--- config.mk ---
export PLATFORM = ihp-sg13g2
export DESIGN_NAME = i2c_slave_read_byte_flat
export DESIGN_NICKNAME = d
export VERILOG_FILES = /design/src/rtl/i2c_pkg.sv /design/src/rtl/i2c_slave_read_byte_if.sv /design/src/rtl/i2c_scl_edge_detect.sv /design/src/rtl/i2c_slave_read_byte.sv /design/src/flat_wrapper.sv
export SDC_FILE = /design/constraint.sdc
export NUM_CORES = 1
export LEC_CHECK = 0
export BUFFER_PORTS_ARGS = -buffer_cell sg13g2_buf_2
export CAP_MARGIN = 0
export CORE_AREA = 30 30 93 96
export DETAILED_ROUTE_END_ITERATION = 10
export DIE_AREA = 0 0 123 126
export GPL_TIMING_DRIVEN = 0
export SLEW_MARGIN = 20
export SYNTH_ARGS = -nofsm -noshare
export SYNTH_HDL_FRONTEND = slang
export SYNTH_SLANG_ARGS = --single-unit
--- constraint.sdc ---
create_clock -name clock -period 2.3 [get_ports clock]
set_input_delay 0.46 -clock clock [delete_from_list [all_inputs] [get_ports clock]]
set_output_delay 0.46 -clock clock [all_outputs]
set_load 0.005 [all_outputs]
--- src/rtl/i2c_pkg.sv ---
// Shared definitions for the I2C slave byte datapath blocks.
package i2c_pkg;

  localparam int I2C_BYTE_BITS = 8;

  typedef enum logic [1:0] {
    IDLE      = 2'd0,
    WAIT_RISE = 2'd1,
    HIGH      = 2'd2
  } i2c_rx_state_e;

endpackage

--- src/rtl/i2c_slave_read_byte_if.sv ---
// Handshake between the command FSM, the synchronized bus lines and the byte receiver.
interface i2c_slave_read_byte_if
  import i2c_pkg::*;
#(
  parameter int BITS = I2C_BYTE_BITS
);
  logic            enable;
  logic            scl;
  logic            sda;
  logic [BITS-1:0] data;
  logic            finish;
  logic            error;
  logic            busy;

  modport slave (
    input  enable, scl, sda,
    output data, finish, error, busy
  );

  modport master (
    output enable, scl, sda,
    input  data, finish, error, busy
  );
endinterface

--- src/rtl/i2c_scl_edge_detect.sv ---
// SCL edge detector; scl_last resets high so a line held low out of reset reads as a fall, not a rise.
module i2c_scl_edge_detect (
  input  logic clock,
  input  logic reset,
  input  logic scl,
  output logic rise,
  output logic fall
);
  logic scl_last;

  always_ff @(posedge clock) begin
    if (reset) scl_last <= 1'b1;
    else       scl_last <= scl;
  end

  assign rise = !scl_last &  scl;
  assign fall =  scl_last & !scl;
endmodule

--- src/rtl/i2c_slave_read_byte.sv ---
// I2C slave byte receiver: samples SDA on SCL rise, MSB first, flags SDA moving while SCL is high.
module i2c_slave_read_byte
  import i2c_pkg::*;
#(
  parameter int BITS = I2C_BYTE_BITS
) (
  input  logic                  clock,
  input  logic                  reset,
  i2c_slave_read_byte_if.slave  bus
);
  localparam int CW = (BITS > 1) ? $clog2(BITS) : 1;

  i2c_rx_state_e   state;
  logic [CW-1:0]   cnt;
  logic [BITS-1:0] data_q;
  logic            bit_val;
  logic            finish_q;
  logic            error_q;
  logic            busy_q;
  logic            rise;
  logic            fall;

  i2c_scl_edge_detect u_edge (
    .clock (clock),
    .reset (reset),
    .scl   (bus.scl),
    .rise  (rise),
    .fall  (fall)
  );

  always_ff @(posedge clock) begin
    if (reset) begin
      state    <= IDLE;
      cnt      <= '0;
      data_q   <= '0;
      bit_val  <= 1'b0;
      finish_q <= 1'b0;
      error_q  <= 1'b0;
      busy_q   <= 1'b0;
    end else begin
      finish_q <= 1'b0;
      case (state)
        IDLE: begin
          if (bus.enable) begin
            state   <= WAIT_RISE;
            cnt     <= '0;
            data_q  <= '0;
            error_q <= 1'b0;
            busy_q  <= 1'b1;
          end
        end
        // A high phase already in progress at enable never produces a rise, so it is skipped.
        WAIT_RISE: begin
          if (rise) begin
            data_q  <= (data_q << 1) | BITS'(bus.sda);
            bit_val <= bus.sda;
            state   <= HIGH;
          end
        end
        HIGH: begin
          if (bus.scl && (bus.sda != bit_val)) begin
            error_q <= 1'b1;
            busy_q  <= 1'b0;
            state   <= IDLE;
          end else if (fall) begin
            if (cnt == CW'(BITS - 1)) begin
              finish_q <= 1'b1;
              busy_q   <= 1'b0;
              state    <= IDLE;
            end else begin
              cnt   <= cnt + 1'b1;
              state <= WAIT_RISE;
            end
          end
        end
        default: begin
          state  <= IDLE;
          busy_q <= 1'b0;
        end
      endcase
    end
  end

  assign bus.data   = data_q;
  assign bus.finish = finish_q;
  assign bus.error  = error_q;
  assign bus.busy   = busy_q;
endmodule

--- src/flat_wrapper.sv ---
// flat-port wrapper written by rule: the top's interface ports become plain ports
module i2c_slave_read_byte_flat import i2c_pkg::*;
#(
  parameter int BITS = I2C_BYTE_BITS
)
  (clock, reset, bus_enable, bus_scl, bus_sda, bus_data, bus_finish, bus_error, bus_busy);
  i2c_slave_read_byte_if #(.BITS(BITS)) bus_i ();
  input  logic clock;
  input  logic reset;
  input wire logic [$bits(bus_i.enable)-1:0] bus_enable;
  input wire logic [$bits(bus_i.scl)-1:0] bus_scl;
  input wire logic [$bits(bus_i.sda)-1:0] bus_sda;
  output wire logic [$bits(bus_i.data)-1:0] bus_data;
  output wire logic [$bits(bus_i.finish)-1:0] bus_finish;
  output wire logic [$bits(bus_i.error)-1:0] bus_error;
  output wire logic [$bits(bus_i.busy)-1:0] bus_busy;
  assign bus_i.enable = bus_enable;
  assign bus_i.scl = bus_scl;
  assign bus_i.sda = bus_sda;
  assign bus_data = bus_i.data;
  assign bus_finish = bus_i.finish;
  assign bus_error = bus_i.error;
  assign bus_busy = bus_i.busy;
  i2c_slave_read_byte #(.BITS(BITS)) u_core (.clock(clock), .reset(reset), .bus(bus_i));
endmodule
Word level (Yosys, flattened, before mapping) --
Cells that the tools add are included. Widths: inputs -> output; s select.
Word-level totals: flip-flop bits (word level) 18, latch bits 0, memory bits (writable) 0, memory bits (read-only) 0, input bits 5, output and inout bits 11, memories kept 0
Operators by class: $add $sub $neg 1, multipliers 0, divide/modulo/power cells 0, order comparisons 0, eq/ne operators 12, shifts and indexed selects 0, muxes and demuxes 23, bitwise operators 6, reduce and logical (&&, ||, !) cells 13
Operators by type and width (number):
- $mux 8 | 2
- $pmux 8 s2 | 1
- $mux 3 | 4
- $reduce_and 3->1 | 3
- $mux 1 | 8
- $mux 2 | 4
- $or 8x1->8 | 1
- $ne 2x1->1 const B | 3
- $ne 2x2->1 const B | 3
- $ne 3x1->1 const B | 2
- $pmux 2 s3 | 1
- $pmux 3 s2 | 1
- $reduce_and 5->1 | 1
- $reduce_and 4->1 | 1
- $reduce_bool 2->1 | 2
- $reduce_or 4->1 | 1
- $add 3x1->3 const B | 1
- $eq 3x3->1 const B | 1
- $not 1->1 | 3
- $pmux 1 s3 | 1
- $and 1x1->1 | 2
- $eq 2x1->1 const B | 1
- $eq 2x2->1 const B | 1
- $logic_not 1->1 | 2
- 5 further kinds | 5

Logic depth before layout (Yosys ltp) --
Gate-level depths: netlist of the first run.
word-level depth 5, gate-level depth with buffers 5, depth with buffers taken out 4

Hierarchy --
From an unflattened synthesis of the first run, not the netlist that was laid out.
Second synthesis, totals: cell total of the unflattened synthesis 95, area, all modules 1656.5 sq um
By module, submodules not included:
- i2c_slave_read_byte | times used 1, cells each 90, area an instance 1573.0 sq um
- i2c_scl_edge_detect | times used 1, cells each 5, area an instance 83.5 sq um

Least setup slack after synthesis of the first run --
Ideal clock, no wire load.
kind input to register, from in bus_scl, to reg u_core.data_q[2], in the netlist u_core.bus.data[2], data arrival time 0.948 ns, required time 2.174 ns, path slack 1.225 ns, stages 5, buffers on the path 1, cell sequence nand3b_1 -> a21oi_2 -> buf_8 -> nand3_1 -> a21oi_1
Between the ends: longest elaborated chain between the ends 3
RTL lines:
- start, declared | RTL line flat_wrapper.sv:11 | input wire logic [$bits(bus_i.scl)-1:0] bus_scl;
- $and 1x1->1 | RTL line i2c_scl_edge_detect.sv:16 | assign rise = !scl_last & scl;
- $ne 2x1->1 (no line)
- $reduce_and 3->1 (no line)
- end signal, assigned | RTL line i2c_slave_read_byte.sv:55 | data_q <= (data_q << 1) | BITS'(bus.sda);
- end, declared | RTL line i2c_slave_read_byte.sv:15 | logic [BITS-1:0] data_q;
Every way passes these cells. A chain may end at the register's enable or synchronous reset.

Final worst setup path of the first run --
from in bus_scl, to reg u_core.data_q[1], in the netlist u_core.bus.data[1]
The elaborated chain is that of the path after synthesis.

==> results.tsv, run 1 <==
stage	metric	value	unit
power_and_ir_drop	Peak VDD IR	1.95	mV
die	CORE AREA	4010	sq um
detailed_routing	Post-DRT Antenna Nets	0	
yosys	Synth warnings	1	
power_and_ir_drop	Switch Pwr	0.0931	mW
clock_tree	clk sinks	18	
critical_path	CP Capture Type	register	
power_and_ir_drop	Logic pwr share	6.5	%
power_and_ir_drop	Total Power	0.581	mW
clock_tree	CTS root buffer	buf_2	
critical_path	RR Endpoint	u_core.bus.data[1]	
critical_path	critical path class	input port to register	
sta	headroom to the max-slew limit	92.1	%
sta	Tmin final	1250	ps
die	Tapcell Cnt	0	
die	row count	17	
critical_path	r2r setup slk	1150	ps
clock_tree	CTS clock-pin slew for the worst setup and hold paths	60	ps
die	Initial Utilization	39.8	%
critical_path	worst-path maximum fanout	8	
die	I/O pins	16	
clock_tree	clock latency on the worst-skew pair	200	ps
yosys	post-synthesis sequential area ratio	55.3	%
global_routing	vias in the first global route	759	
detailed_routing	wire per inst	20.8	um
placement	HPWL Detailed	2200	um
die	die area	15500	sq um
sta	Hold WS	299	ps
min_path	Worst Hold Class	register to register	
detailed_routing	Metal3 wire len	1070	um
critical_path	CP arrival	1320	ps
sta	RSZ-0062 raised after global routing	false	
yosys	Yosys cell types	22	
critical_path	WP data required	2370	ps
yosys	Yosys reg bits	18	
layout	Filler cells	251	
power_and_ir_drop	sw frac	16.0	%
clock_tree	postcts setup bufs	0	
critical_path	Worst Reg-to-Reg Cells	6	
yosys	Cell Area, Synth	1590	sq um
critical_path	Critical path origin	bus_scl	
global_routing	global-route wire length before repair	4540	um
power_and_ir_drop	Clock Power Share	20.0	%
global_routing	gr ovfl total	0	
detailed_routing	Post-Route WL	2790	um
sta	final setup vio count	0	
min_path	Hold Startpoint	u_core.bus.error	
sta	Tcrit/Tclk final	54.3	%
sta	skew final	6.75	ps
placement	Placer Congestion	0.476	
detailed_routing	Post-route DRC	0	
global_routing	GRT Total Usage	2.68	%
sta	max-fanout violation count	0	
clock_tree	# resized after CTS	0	
yosys	Post-Syn Instances	94	
sta	Fin. Hold Viols	0	
layout	share of cells above drive strength 1	17.2	%
power_and_ir_drop	cell internal pwr	0.488	mW
die	Die Wd	123	um
sta	setup TNS	0	ps
critical_path	crit path launch type	input port	
die	Die H	126	um
detailed_routing	DRT Metal2 WL	1700	um
placement	IO Port Bufs	14	
critical_path	critical register-to-register path startpoint	u_core.state[0]	
clock_tree	CTS tree	done	
critical_path	CP endpoint	u_core.bus.data[1]	
detailed_routing	initial DRC count	60	
power_and_ir_drop	sequential share of power	73.5	%
yosys	syn avg cell area	17.0	sq um
sta	Slew @ Worst Pin	197	ps
global_routing	largest net degree at the start of global routing	9	
power_and_ir_drop	PD cells	303	nW/um^2
sta	Slew Limit Fails	0	
layout	Final nets	139	
detailed_routing	total iterations of the first detailed-routing run	4	
clock_tree	hold_buf cts	0	
power_and_ir_drop	Leakage	136	nW
run_status	outcome	finished clean	
clock_tree	H-tree lvl count	2	
global_routing	initial antenna violation count	0	
run	max cap viols	0	
layout	diode count	0	
detailed_routing	Metal4 wire length	13	um
layout	synth-to-layout area growth	20.1	%
clock_tree	clk buf depth	2	
clock_tree	Num CTS Buffers	5	
sta	max frequency	0.801	GHz
detailed_routing	vias per inst	5.25	
detailed_routing	Via Count	703	
==> synth_stat cells <==
master     n  area, sq um
a221oi_1   1         14.5
nand2_1    5         36.3
a21oi_2    1         14.5
a21oi_1   16          145
or2_1      5         45.4
nor3_1     3         27.2
o21ai_1    1         9.07
inv_1      4         21.8
nand2b_1  12          109
nor4_1     1         10.9
xor2_1     1         14.5
a21o_1     1         12.7
buf_4      1         14.5
nor2b_2    1         12.7
tiehi      1         7.26
buf_1      1         7.26
nand3_1   14          127
nor2b_1    3         27.2
dfrbpq_1  18          882
buf_8      1         23.6
nand3b_1   2         25.4
nor2_1     1         7.26
==> worst min-delay path by stage <==
stage	depth (start not counted)	slack, ps	end
after floorplan	2	280	u_core.bus.error
after detailed placement	2	290	u_core.bus.error
after global routing	2	330	u_core.bus.error
after CTS	2	310	u_core.bus.error
final	2	300	u_core.bus.error
after global placement	2	290	u_core.bus.data[7]
==> state kept, by name, indices dropped and copies added, names as in the netlist <==
signal / cells
u_core.bus.busy: 1
u_core.u_edge.scl_last: 1
u_core.bit_val: 1
u_core.cnt: 3
u_core.state: 2
u_core.bus.error: 1
u_core.bus.data: 8
u_core.bus.finish: 1
==> kinds of logic after synthesis <==
group	share of synthesized area [%]
simple gates	26.8
other cells	0.455
flops	55.3
buf+inv	4.21
xor+xnor	0.910
compound gates	12.3
==> power groups by stage <==
stage | combinational [mW] | sequential [mW] | clock, mW
floorplan | 0.0277 | 0.433 | 0
global placement | 0.0367 | 0.434 | 0
detailed placement | 0.0378 | 0.434 | 0
CTS | 0.0379 | 0.427 | 0.120
global route | 0.0425 | 0.426 | 0.136
finish | 0.0380 | 0.427 | 0.116
==> worst max-delay path, stage by stage <==
cell and delay [ps]:
buf_2 90, nand3b_1 140, a21oi_2 170, buf_8 120, buf_1 140, nand3_1 110, a21oi_1 90
==> final cells by class <==
| cell class | instances | area (sq um) | area share [%] |
|---|---|---|---|
| Timing Repair Buffer | 16 | 142 | 7.39 |
| Clock inverter | 2 | 10.9 | 0.568 |
| Sequential cell | 18 | 882 | 46.0 |
| Tie cell | 18 | 131 | 6.82 |
| Multi-Input combinational cell | 68 | 639 | 33.3 |
| Clock buffer | 5 | 45.4 | 2.37 |
| Buffer | 3 | 45.4 | 2.37 |
| Inverter | 4 | 21.8 | 1.14 |
==> placed cells by master (no fill, tap or decap) <==
| cell type | instances |
|---|---|
| a221oi_1 | 1 |
| nand3b_1 | 2 |
| buf_2 | 19 |
| or2_1 | 5 |
| xor2_1 | 1 |
| a21oi_1 | 16 |
| inv_1 | 6 |
| nor4_1 | 1 |
| nor3_1 | 3 |
| nand2_1 | 5 |
| nand3_1 | 14 |
| a21o_1 | 1 |
| nor2b_1 | 3 |
| dfrbpq_1 | 18 |
| buf_1 | 3 |
| tiehi | 18 |
| buf_8 | 1 |
| a21oi_2 | 1 |
| nor2_1 | 1 |
| nor2b_2 | 1 |
| o21ai_1 | 1 |
| buf_4 | 1 |
| nand2b_1 | 12 |
==> stage by stage <==
stage	setup WS (ps)	instance area, sq um	util, %	std cells
floorplan	1230	1720	-	111
global placement	1030	1850	46.0	125
detailed placement	854	1860	46.4	127
CTS	1050	1920	47.8	134
global route	970	1920	47.8	134
finish	1050	1920	47.8	134
==> layer usage <==
layer | vias to the layer above | part of all wire (%) | track usage [%]
Metal3 | 6 | 38 | 3.65
Metal2 | 301 | 61 | 7.59
Metal1 | 396 | - | -
Metal4 | 0 | 0.47 | 0
Metal5 | - | 0 | 0
(Power assumes the default switching activity.)
==> run 2, diff against run 1 <==
clock period = 1.25 ns   (was 2.3 ns; I/O delays follow)
==> results.tsv, run 2 (synthesis results as in run 1) <==
stage	metric	value	unit
layout	Post-Layout Inst Area	1930	sq um
layout	commonest cells after routing, fill and taps aside	buf_2, dfrbpq_1, tiehi	
die	row count	17	
detailed_routing	wire per inst	20.7	um
global_routing	GRT Total Usage	2.68	%
layout	synth-to-layout area growth	21.0	%
clock_tree	H-tree lvl count	2	
detailed_routing	initial DRC count	53	
critical_path	crit path launch type	register	
critical_path	CP arrival	1160	ps
clock_tree	CTS tree	done	
detailed_routing	DRT Metal2 WL	1700	um
power_and_ir_drop	Total Power	1.07	mW
sta	Slew Limit Fails	0	
clock_tree	CTS root buffer	buf_2	
die	Die Wd	123	um
sta	setup TNS	0	ps
sta	Slew @ Worst Pin	197	ps
power_and_ir_drop	Peak VDD IR	3.51	mV
sta	max-fanout violation count	0	
layout	most common cell after layout, fill and taps aside	buf_2	
power_and_ir_drop	PD cells	555	nW/um^2
run	max cap viols	0	
run_status	outcome	finished clean	
detailed_routing	Metal4 wire length	37	um
global_routing	largest net degree at the start of global routing	9	
die	Tapcell Cnt	0	
layout	diode count	0	
clock_tree	Num CTS Buffers	5	
global_routing	vias in the first global route	759	
layout	Final nets	141	
clock_tree	# resized after CTS	0	
min_path	Worst Hold Class	input port to register	
placement	IO Port Bufs	14	
sta	final setup vio count	0	
sta	Tcrit/Tclk final	87.1	%
detailed_routing	Via Count	709	
detailed_routing	Metal3 wire len	1080	um
placement	Placed Area	1860	sq um
clock_tree	CTS clock-pin slew for the worst setup and hold paths	60	ps
critical_path	critical path class	register to register	
sta	Tmin final	1090	ps
detailed_routing	vias per inst	5.21	
layout	Filler cells	252	
sta	headroom to the max-slew limit	92.1	%
clock_tree	clk sinks	18	
critical_path	WP data required	1320	ps
sta	skew final	7.89	ps
placement	Placer Congestion	0.476	
detailed_routing	Post-route DRC	0	
global_routing	initial antenna violation count	0	
die	die area	15500	sq um
detailed_routing	Post-Route WL	2810	um
global_routing	global-route wire length before repair	4540	um
detailed_routing	total iterations of the first detailed-routing run	4	
die	Die H	126	um
layout	number of flip-flops in the largest register	8	
clock_tree	clk buf depth	2	
sta	RSZ-0062 raised after global routing	false	
die	CORE AREA	4010	sq um
sta	Fin. Hold Viols	0	
detailed_routing	Post-DRT Antenna Nets	0	
global_routing	gr ovfl total	0	
die	Initial Utilization	39.8	%
power_and_ir_drop	Leakage	134	nW
critical_path	CP Capture Type	register	
layout	share of cells above drive strength 1	16.9	%
placement	HPWL Detailed	2200	um
clock_tree	clock latency on the worst-skew pair	200	ps
sta	max frequency	0.918	GHz
die	I/O pins	16	
critical_path	worst-path maximum fanout	8	
run 2: cell count changes in the layout (fill, tap and decap cells not counted), sizes merged:
cell  before  now
buf       24   26
run 2: final cells by class:
| cell class | instances | area (sq um) | share of cell area [%] |
|---|---|---|---|
| plain buffers | 3 | 45.4 | 2.35 |
| clock buffers | 5 | 45.4 | 2.35 |
| clock inverters | 2 | 10.9 | 0.564 |
| inverters | 4 | 21.8 | 1.13 |
| multi-input cells | 68 | 639 | 33.1 |
| flip-flops and latches | 18 | 882 | 45.7 |
| tie cells | 18 | 131 | 6.77 |
| repair buffers | 18 | 156 | 8.08 |
run 2: path summary, 6_finish.rpt:
check	cells past startpoint	to	slack (ps)	startpoint
worst max register to register	6	u_core.bus.data[1]	160	u_core.state[0]
worst min-delay path	2	u_core.bus.data[7]	210	reset
worst min register to register	2	u_core.bus.error	300	u_core.bus.error
worst max-delay path	6	u_core.bus.data[1]	160	u_core.state[0]
run 2: per-layer routing:
metal / track usage [%] / part of all wire, %
Metal5: 0 / 0
Metal4: 0 / 1.3
Metal3: 3.65 / 38
Metal2: 7.59 / 60
run 2: what timing repair did:
action,4_1_cts,5_1_grt
setup endpoints to repair,0,5
setup buffers,0,2
hold buffers,0,0
run 2: through the flow:
step	cells	hold WS, ps	setup WS, ps	utilization [%]
final	136	211	161	48.1
after global routing	136	200	65.8	48.1
after CTS	134	204	88.4	47.8
after detailed placement	127	291	13.7	46.4
after global placement	125	286	190	46.0
after floorplan	111	281	385	-
run 2: worst max-delay path, stage by stage (launching register included):
cell and delay, ps:
dfrbpq_1 240, nand3b_1 150, a21oi_2 120, buf_8 100
buf_1 140, nand3_1 110, a21oi_1 90
run 2: power breakdown:
part / switching, mW / internal (mW) / total, mW
registers: 0.00505 / 0.781 / 0.786
logic: 0.0375 / 0.0350 / 0.0724
clock network: 0.129 / 0.0842 / 0.213
==> run 3, diff against run 2 <==
ABC_CLOCK_PERIOD_IN_PS = 1400   (was unset)
CTS_BUF_LIST = sg13g2_buf_16   (was unset)
clock period = 1.4 ns   (was 1.25 ns; I/O delays follow)
==> results.tsv, run 3 (synthesis results as in run 1) <==
stage	metric	value	unit
run_status	outcome	finished clean	
clock_tree	clk sinks	18	
clock_tree	clock latency on the worst-skew pair	130	ps
sta	headroom to the max-slew limit	92.0	%
critical_path	CP Capture Type	register	
clock_tree	CTS root buffer	buf_16	
global_routing	gr ovfl total	0	
layout	synth-to-layout area growth	31.5	%
critical_path	worst-path maximum fanout	8	
placement	post-place setup slack	134	ps
critical_path	Worst Reg-to-Reg Cells	6	
placement	IO Port Bufs	14	
critical_path	crit path max-delay cell type	dfrbpq_1	
detailed_routing	Post-DRT Antenna Nets	0	
die	I/O pins	16	
critical_path	cell family with most CP delay	simple AND/OR/NAND/NOR gates	
sta	Hold WS	290	ps
min_path	worst hold path stage count	2	
detailed_routing	wire per inst	20.5	um
placement	Placer Congestion	0.476	
clock_tree	hold_buf cts	0	
critical_path	ordered list of cells on the worst path	nand3b_1 > a21oi_2 > buf_8 > buf_1 > nand3_1 > a21oi_1	
layout	multi-input logic area	639	sq um
global_routing	largest net degree at the start of global routing	9	
global_routing	global-route wire length before repair	4510	um
critical_path	crit path launch type	register	
clock_tree	postcts setup bufs	0	
die	row count	17	
clock_tree	Num CTS Buffers	5	
layout	number of flip-flops in the largest register	8	
critical_path	CP arrival	1140	ps
sta	final setup vio count	0	
sta	Tmin final	1130	ps
die	Die H	126	um
layout	Filler cells	231	
power_and_ir_drop	PD cells	698	nW/um^2
layout	Post-Layout Inst Area	2100	sq um
critical_path	number of cells on the critical path	6	
sta	skew final	1.13	ps
layout	commonest cells after routing, fill and taps aside	dfrbpq_1, tiehi, a21oi_1	
detailed_routing	initial DRC count	42	
die	Initial Utilization	39.8	%
global_routing	vias in the first global route	749	
sta	Slew Limit Fails	0	
clock_tree	# resized after CTS	0	
layout	diode count	0	
sta	RSZ-0062 raised after global routing	false	
clock_tree	H-tree lvl count	2	
layout	share of cells above drive strength 1	17.2	%
detailed_routing	vias per inst	5.22	
run	max cap viols	0	
placement	Placed Area	1860	sq um
sta	setup TNS	0	ps
critical_path	Critical Path Max Stage Delay	220	ps
sta	max frequency	0.881	GHz
sta	Slew @ Worst Pin	201	ps
detailed_routing	Via Count	699	
global_routing	GRT Total Usage	2.69	%
critical_path	WP data required	1410	ps
global_routing	initial antenna violation count	0	
min_path	Worst Hold Class	register to register	
detailed_routing	total iterations of the first detailed-routing run	3	
layout	Register Area	882	sq um
clock_tree	clk buf depth	2	
power_and_ir_drop	Peak VDD IR	2.11	mV
layout	Final nets	139	
sta	crit path setup slack, layout	265	ps
power_and_ir_drop	Leakage	131	nW
die	die area	15500	sq um
critical_path	WP buf/inv	2	
critical_path	critical path class	register to register	
sta	max-fanout violation count	0	
detailed_routing	Post-Route WL	2740	um
die	Tapcell Cnt	0	
detailed_routing	Post-route DRC	0	
die	CORE AREA	4010	sq um
placement	HPWL Detailed	2200	um
sta	Tcrit/Tclk final	81.1	%
clock_tree	CTS clock-pin slew for the worst setup and hold paths	20	ps
clock_tree	CTS tree	done	
sta	Fin. Hold Viols	0	
die	Die Wd	123	um
## run 3: cell count changes in the layout (fill, tap and decap cells not counted)
cell	before	now
buf_16	0	5
buf_2	19	14
buf_1	5	3
## run 3: power breakdown
| group | internal [mW] | total [mW] | switching (mW) |
|---|---|---|---|
| sequential | 0.704 | 0.708 | 0.00447 |
| combinational | 0.0297 | 0.0621 | 0.0325 |
| clock | 0.523 | 0.694 | 0.171 |
## run 3: stage by stage
| stage | power, mW | instances | utilization, % |
|---|---|---|---|
| floorplan | 0.758 | 111 | - |
| global placement | 0.773 | 125 | 46.0 |
| detailed placement | 0.775 | 127 | 46.4 |
| CTS | 1.48 | 134 | 52.3 |
| global route | 1.51 | 134 | 52.3 |
| finish | 1.46 | 134 | 52.3 |
## run 3: layout make-up
class                   instances  share of cell area [%]
repair buffers                 16                    6.75
plain buffers                   3                    2.16
clock inverters                 2                   0.519
flip-flops and latches         18                    42.0
clock buffers                   5                    10.8
multi-input cells              68                    30.4
inverters                       4                    1.04
tie cells                      18                    6.23
## run 3: worst paths after layout
kind                                        from                 end  slack (ps)
worst min register to register  u_core.bus.error    u_core.bus.error         290
worst max register to register   u_core.state[0]  u_core.bus.data[1]         270
worst min-delay path            u_core.bus.error    u_core.bus.error         290
worst max-delay path             u_core.state[0]  u_core.bus.data[1]         270
## run 3: tightest hold or removal path: cells and delay by family (launching register included)
kind,cells,cell delay (ps)
AOI/OAI and AO/OA,1,50
DFF,1,170
and+or+nand+nor,1,30
## run 3: metal layers
metal   global-route usage (%)  vias up  wire length [um]
Metal5                       0        -                 0
Metal4                       0        0                 2
Metal3                    3.80        2              1060
Metal2                    7.44      297              1680
Metal1                       -      400                 -
